### src/rtl/div_iter_if.sv
// Handshake and data bundle between the execute stage and the iterative divider.
// The master side (execute stage) drives operands, start and flush. The slave
// side (the divider) returns busy, the done pulse and the {remainder, quotient} result.
interface div_iter_if #(
  parameter int WIDTH = 32
);
  logic [WIDTH-1:0]   div1;
  logic [WIDTH-1:0]   div2;
  logic               valid;
  logic               flag_unsigned;
  logic               cancel;
  logic               busy;
  logic               done;
  logic [2*WIDTH-1:0] result;

  modport master (
    output div1, div2, valid, flag_unsigned, cancel,
    input  busy, done, result
  );

  modport slave (
    input  div1, div2, valid, flag_unsigned, cancel,
    output busy, done, result
  );
endinterface

### src/rtl/div_iter.sv
// Multi-cycle radix-2 restoring divider for the HI/LO unit (DIV / DIVU).
// One quotient bit is produced per cycle on operand magnitudes. Sign correction
// is applied in a final cycle that also registers the result and pulses done.
// result = {remainder, quotient}. It holds until the next completion or reset.
module div_iter #(
  parameter int WIDTH = 32
) (
  input  logic       clk,
  input  logic       reset,
  div_iter_if.slave  bus
);

  localparam int CNT_W = $clog2(WIDTH) + 1;
  localparam logic [CNT_W-1:0] LAST_STEP = CNT_W'(WIDTH - 1);
  localparam logic [CNT_W-1:0] CNT_ONE   = CNT_W'(1);

  typedef enum logic [1:0] {
    IDLE = 2'd0,
    CALC = 2'd1,
    FIN  = 2'd2
  } state_t;

  state_t             state;
  state_t             state_next;
  logic               accept;
  logic               step;
  logic               finish;

  logic [CNT_W-1:0]   cnt;
  logic [WIDTH-1:0]   dvs_mag;
  logic [WIDTH-1:0]   rem;
  logic [WIDTH-1:0]   quo;
  logic               q_neg;
  logic               r_neg;
  logic               div_zero;

  logic [WIDTH:0]     shifted;
  logic [WIDTH:0]     trial;
  logic [WIDTH-1:0]   quo_fix;
  logic [WIDTH-1:0]   rem_fix;

  logic               done_r;
  logic [2*WIDTH-1:0] result_r;

  // Magnitude of a two's-complement operand. The most negative value maps to
  // 2^(WIDTH-1), which is still representable as an unsigned magnitude.
  function automatic logic [WIDTH-1:0] magnitude(
    input logic signed [WIDTH-1:0] v,
    input logic                    is_signed
  );
    logic signed [WIDTH-1:0] neg_v;
    neg_v = -v;
    if (is_signed && v[WIDTH-1]) begin
      return neg_v;
    end
    return v;
  endfunction

  // Conditional two's-complement negation used for the final sign correction.
  function automatic logic [WIDTH-1:0] apply_sign(
    input logic [WIDTH-1:0] v,
    input logic             neg
  );
    logic signed [WIDTH-1:0] sv;
    logic signed [WIDTH-1:0] neg_sv;
    sv     = v;
    neg_sv = -sv;
    return neg ? neg_sv : sv;
  endfunction

  // State register. Reset aborts any operation in flight.
  always_ff @(posedge clk) begin
    if (reset) begin
      state <= IDLE;
    end else begin
      state <= state_next;
    end
  end

  // Next-state and control decode. Cancel beats valid. FIN always completes.
  always_comb begin
    state_next = state;
    accept     = 1'b0;
    step       = 1'b0;
    finish     = 1'b0;
    unique case (state)
      IDLE: begin
        if (bus.valid && !bus.cancel) begin
          accept     = 1'b1;
          state_next = CALC;
        end
      end
      CALC: begin
        if (bus.cancel) begin
          state_next = IDLE;
        end else begin
          step = 1'b1;
          if (cnt == LAST_STEP) begin
            state_next = FIN;
          end
        end
      end
      FIN: begin
        finish     = 1'b1;
        state_next = IDLE;
      end
      default: begin
        state_next = IDLE;
      end
    endcase
  end

  // Restoring step: shift {rem, quo} left, then trial-subtract the divisor magnitude.
  always_comb begin
    shifted = {rem, quo[WIDTH-1]};
    trial   = shifted - {1'b0, dvs_mag};
    quo_fix = div_zero ? {WIDTH{1'b1}} : apply_sign(quo, q_neg);
    rem_fix = apply_sign(rem, r_neg);
  end

  // Operand latch, iteration registers, result register and done pulse.
  always_ff @(posedge clk) begin
    if (reset) begin
      cnt      <= '0;
      dvs_mag  <= '0;
      rem      <= '0;
      quo      <= '0;
      q_neg    <= 1'b0;
      r_neg    <= 1'b0;
      div_zero <= 1'b0;
      done_r   <= 1'b0;
      result_r <= '0;
    end else begin
      done_r <= finish;
      if (accept) begin
        dvs_mag  <= magnitude(bus.div2, !bus.flag_unsigned);
        quo      <= magnitude(bus.div1, !bus.flag_unsigned);
        rem      <= '0;
        q_neg    <= !bus.flag_unsigned && (bus.div1[WIDTH-1] ^ bus.div2[WIDTH-1]);
        r_neg    <= !bus.flag_unsigned && bus.div1[WIDTH-1];
        div_zero <= (bus.div2 == '0);
        cnt      <= '0;
      end else if (step) begin
        if (!trial[WIDTH]) begin
          rem <= trial[WIDTH-1:0];
          quo <= {quo[WIDTH-2:0], 1'b1};
        end else begin
          rem <= shifted[WIDTH-1:0];
          quo <= {quo[WIDTH-2:0], 1'b0};
        end
        cnt <= cnt + CNT_ONE;
      end
      if (finish) begin
        result_r <= {rem_fix, quo_fix};
      end
    end
  end

  assign bus.busy   = (state == CALC) || (state == FIN);
  assign bus.done   = done_r;
  assign bus.result = result_r;

endmodule

### src/flat_wrapper.sv
// flat-port wrapper written by rule: the top's interface ports become plain ports
module div_iter_flat 
#(
  parameter int WIDTH = 32
)
  (clk, reset, bus_div1, bus_div2, bus_valid, bus_flag_unsigned, bus_cancel, bus_busy, bus_done, bus_result);
  div_iter_if #(.WIDTH(WIDTH)) bus_i ();
  input  logic clk;
  input  logic reset;
  input wire logic [$bits(bus_i.div1)-1:0] bus_div1;
  input wire logic [$bits(bus_i.div2)-1:0] bus_div2;
  input wire logic [$bits(bus_i.valid)-1:0] bus_valid;
  input wire logic [$bits(bus_i.flag_unsigned)-1:0] bus_flag_unsigned;
  input wire logic [$bits(bus_i.cancel)-1:0] bus_cancel;
  output wire logic [$bits(bus_i.busy)-1:0] bus_busy;
  output wire logic [$bits(bus_i.done)-1:0] bus_done;
  output wire logic [$bits(bus_i.result)-1:0] bus_result;
  assign bus_i.div1 = bus_div1;
  assign bus_i.div2 = bus_div2;
  assign bus_i.valid = bus_valid;
  assign bus_i.flag_unsigned = bus_flag_unsigned;
  assign bus_i.cancel = bus_cancel;
  assign bus_busy = bus_i.busy;
  assign bus_done = bus_i.done;
  assign bus_result = bus_i.result;
  div_iter #(.WIDTH(WIDTH)) u_core (.clk(clk), .reset(reset), .bus(bus_i));
endmodule
### config.mk
export PLATFORM = asap7
export DESIGN_NAME = div_iter_flat
export DESIGN_NICKNAME = d
export VERILOG_FILES = /design/src/rtl/div_iter_if.sv /design/src/rtl/div_iter.sv /design/src/flat_wrapper.sv
export SDC_FILE = /design/constraint.sdc
export NUM_CORES = 1
export LEC_CHECK = 0
export BUFFER_PORTS_ARGS = -buffer_cell BUFx4_ASAP7_75t_R
export CAP_MARGIN = 40
export CORE_UTILIZATION = 55
export CORNER = BC
export DETAILED_ROUTE_END_ITERATION = 10
export GPL_TIMING_DRIVEN = 0
export PLACE_DENSITY = 0.79
export SKIP_CTS_REPAIR_TIMING = 1
export SLEW_MARGIN = 20
export SYNTH_ARGS = -nofsm -noshare
export SYNTH_HDL_FRONTEND = slang
export SYNTH_SLANG_ARGS = --single-unit
### constraint.sdc
# times in ps, capacitances in fF
create_clock -name clk -period 280 [get_ports clk]
set_clock_uncertainty 10 [all_clocks]
set_input_delay 14 -clock clk [delete_from_list [all_inputs] [get_ports clk]]
set_output_delay 14 -clock clk [all_outputs]
set_load 1 [all_outputs]
==> out/summary.txt <==
status - finished with violations
failing checks - negative setup slack
Layout Nets - 1,925
Critical Path Sink Type - flop
Final Max Slew Viols - 0
routed wl M3 - 2170 um
core area - 331 um^2
DRT antenna net count - 0
Cells after Synth - 1,499
# setup viols final - 49
Final Cell Area - 227 um^2
routed vias - 15,826
period utilisation layout - 121%
Detail Placement HPWL - 3560 um
CTS tree - built
Seq/Total Area, Yosys - 27.0%
Least-Margin Pin Slew - 67.6 ps
crit-path max cell delay - 42 ps
Post-DP Area - 204 um^2
clock root cell - BUFx4
die width - 20.4 um
Final Power - 2.92 mW
drt first pass iters - 4
sum of buffers and inverters on the critical path - 2
#FFs+latches synth - 172
drt total wl - 4700 um
leakage - 169 nW
pwr/cell area - 12,900 nW/um^2
async set or reset register ratio after synthesis - 0%
synthesized area per cell - 0.124 um^2
Crit path max-delay family - simple AND/OR/NAND/NOR gates
row count - 67
largest fanout on the critical path - 10
DRC Markers - 0
Initial Util - 56.1%
Util after Layout - 68.4%
worst IR drop on VDD - 6700 uV
Ys Warns - 1
Mapped Area - 186 um^2
CP max stage cell - DFFHQNx1
# H-tree levels - 4
WS Path Type - reg -> reg
vias in the first global route - 12,928
Slew headroom - 78.9%
final setup margin - -59.2 ps
worst hold margin - 1.58 ps
worst-path cell chain - INVx1 -> AND2x2 -> FAx1 -> MAJx2 -> OA211x2 -> OR2x2 -> AO211x2 -> AO221x1 -> XNOR2x2 -> BUFx3 -> AND5x1 -> OR3x1
Worst EP required - 325 ps
share of post-route cells with drive strength above 1 - 51.7%
Yosys cell types - 39
Worst-path clk slew - 13 ps
CTS Buffer Depth - 2
Post-Syn Nets - 1,569
grt ovf - 0
All-Layer GR Usage - 12.7%
gp weighted congestion - 0.638
CP startpoint kind - flop
FMAX - 2950 MHz
die area - 415 um^2
M2 WL - 1730 um
Tmin final - 339 ps
area grow syn2layout - 22.1%
max-cap viol count - 0
wire per inst - 2.35 um
Vias/cell - 7.91
M4 Wirelength - 681 um
Final Hold Vio Count - 0
largest net degree at the start of global routing - 17
Clock Sinks - 172
first-pass GRT wire length - 6750 um
ANT cells - 0
Critical Path AT - 384 ps
Main synth FF type - DFFHQNx1
Tightest Hold Check Type - in -> reg
RSZ-0062 raised after global routing - true
Die Y - 20.4 um
FILL cells - 1,611
Top Ports - 135
Clock Latency Late Sink - 66 ps
non-filler cells, final - 2,002
DP Cell Count - 1,766
IO Port Bufs - 133
TritonCTS buffer count - 17
Initial DRC Count - 374
-- registers in the layout, summed over array words and instances, names as in the netlist --
signal / flops
u_core.div_zero: 1
u_core.quo: 32
u_core.state: 2
u_core.dvs_mag: 32
u_core.bus.result: 64
u_core.cnt: 6
u_core.q_neg: 1
u_core.bus.done: 1
u_core.r_neg: 1
u_core.rem: 32
-- cell type report --
class                           instances  area (um^2)  share of cell area (%)
Tap cell                              134         3.91                    1.72
Timing Repair Buffer                  337         28.9                    12.8
Multi-Input combinational cell       1068          122                    53.6
Sequential cell                       172         50.2                    22.2
Clock inverter                          5        0.700                   0.309
Clock buffer                           27         6.49                    2.86
Inverter                              152         6.71                    2.96
Buffer                                107         8.15                    3.60
-- report_power, final --
group | switching (mW) | internal [mW] | leakage [nW] | total [mW]
Clock | 0.384 | 0.676 | 6.74 | 1.06
Sequential | 0.0431 | 0.966 | 28.5 | 1.01
Combinational | 0.377 | 0.478 | 134 | 0.855
Total | 0.804 | 2.12 | 169 | 2.92
-- logic make-up (layout without fill, tap and decap cells) --
kind of cell	after synthesis	after routing	synth area share, %
AND/OR/NAND/NOR	458	458	22.9
XOR/XNOR	175	175	15.1
flip-flops	172	172	27.0
buffers and inverters	259	628	7.81
adder cells (fa/ha/maj)	14	14	1.03
AO/OA/AOI/OAI	421	421	26.1
-- synth_stat cells, types with 4 or more instances --
cell,n,area share (%)
DFFHQNx1,172,27
INVx1,152,3.6
XNOR2x2,127,11
AO21x1,110,5.2
OR3x1,106,5.0
BUFx2,104,4.1
AND2x2,84,4.0
OA211x2,81,5.1
NAND2x1,75,3.5
OA21x2,73,4.0
AND3x1,57,2.7
XOR2x2,45,3.9
OR2x2,34,1.6
AND4x1,33,1.8
AO221x1,29,2.3
OAI22x1,29,2.3
AOI21x1,26,1.6
AO22x1,21,1.5
AND5x1,20,1.3
OR4x1,18,0.99
OAI21x1,17,1.1
AO32x1,13,0.82
MAJx2,13,0.92
NOR2x1,13,0.61
NAND3x1,7,0.60
OR5x1,6,0.38
NOR3x1,5,0.43
OA22x2,5,0.39
AO211x2,4,0.50
AOI221x1,4,0.44
-- tightest hold or removal path: stages --
cell and delay (ps):
BUFx2 10, BUFx4 21, OA211x2 18, AO21x1 11
-- per-layer routing --
metal	vias up	part of all wire (%)	GRT usage, %
M4	139	14	3.74
M3	1318	46	23.8
M5	10	2.4	2.74
M1	5990	-	-
M6	2	0.064	0
M7	-	0.085	0
M2	8367	37	31.9
-- final timing paths --
check,startpoint,endpoint,slack [ps],cells past startpoint
worst max-delay path,u_core.dvs_mag[0]$_SDFFE_PP0P_,u_core.rem[7]$_SDFFE_PP0P_,-59,12
worst max register to register,u_core.dvs_mag[0]$_SDFFE_PP0P_,u_core.rem[7]$_SDFFE_PP0P_,-59,12
worst min register to register,u_core.bus.result[0]$_SDFFE_PP0P_,u_core.bus.result[0]$_SDFFE_PP0P_,32,1
worst min-delay path,bus_div2[31],u_core.dvs_mag[31]$_SDFFE_PP0P_,2,4
-- placed cells by master (no fill, tap or decap), drive strengths merged, types with 34 or more instances in the layout --
cell type,instances
AND2,84
AND3,57
AO21,110
BUF,471
DFFHQN,172
INV,156
NAND2,75
OA21,73
OA211,81
OR2,34
OR3,106
XNOR2,130
XOR2,45
-- metrics by stage --
step	setup TNS, ps	setup WS (ps)
CTS	-2123	-66.2
floorplan	-1329	-41.8
global placement	-2744	-63.7
finish	-2040	-59.2
detailed placement	-2837	-64.8
global route	-2291	-64.4
No activity file was read; power rests on OpenSTA's default activity.
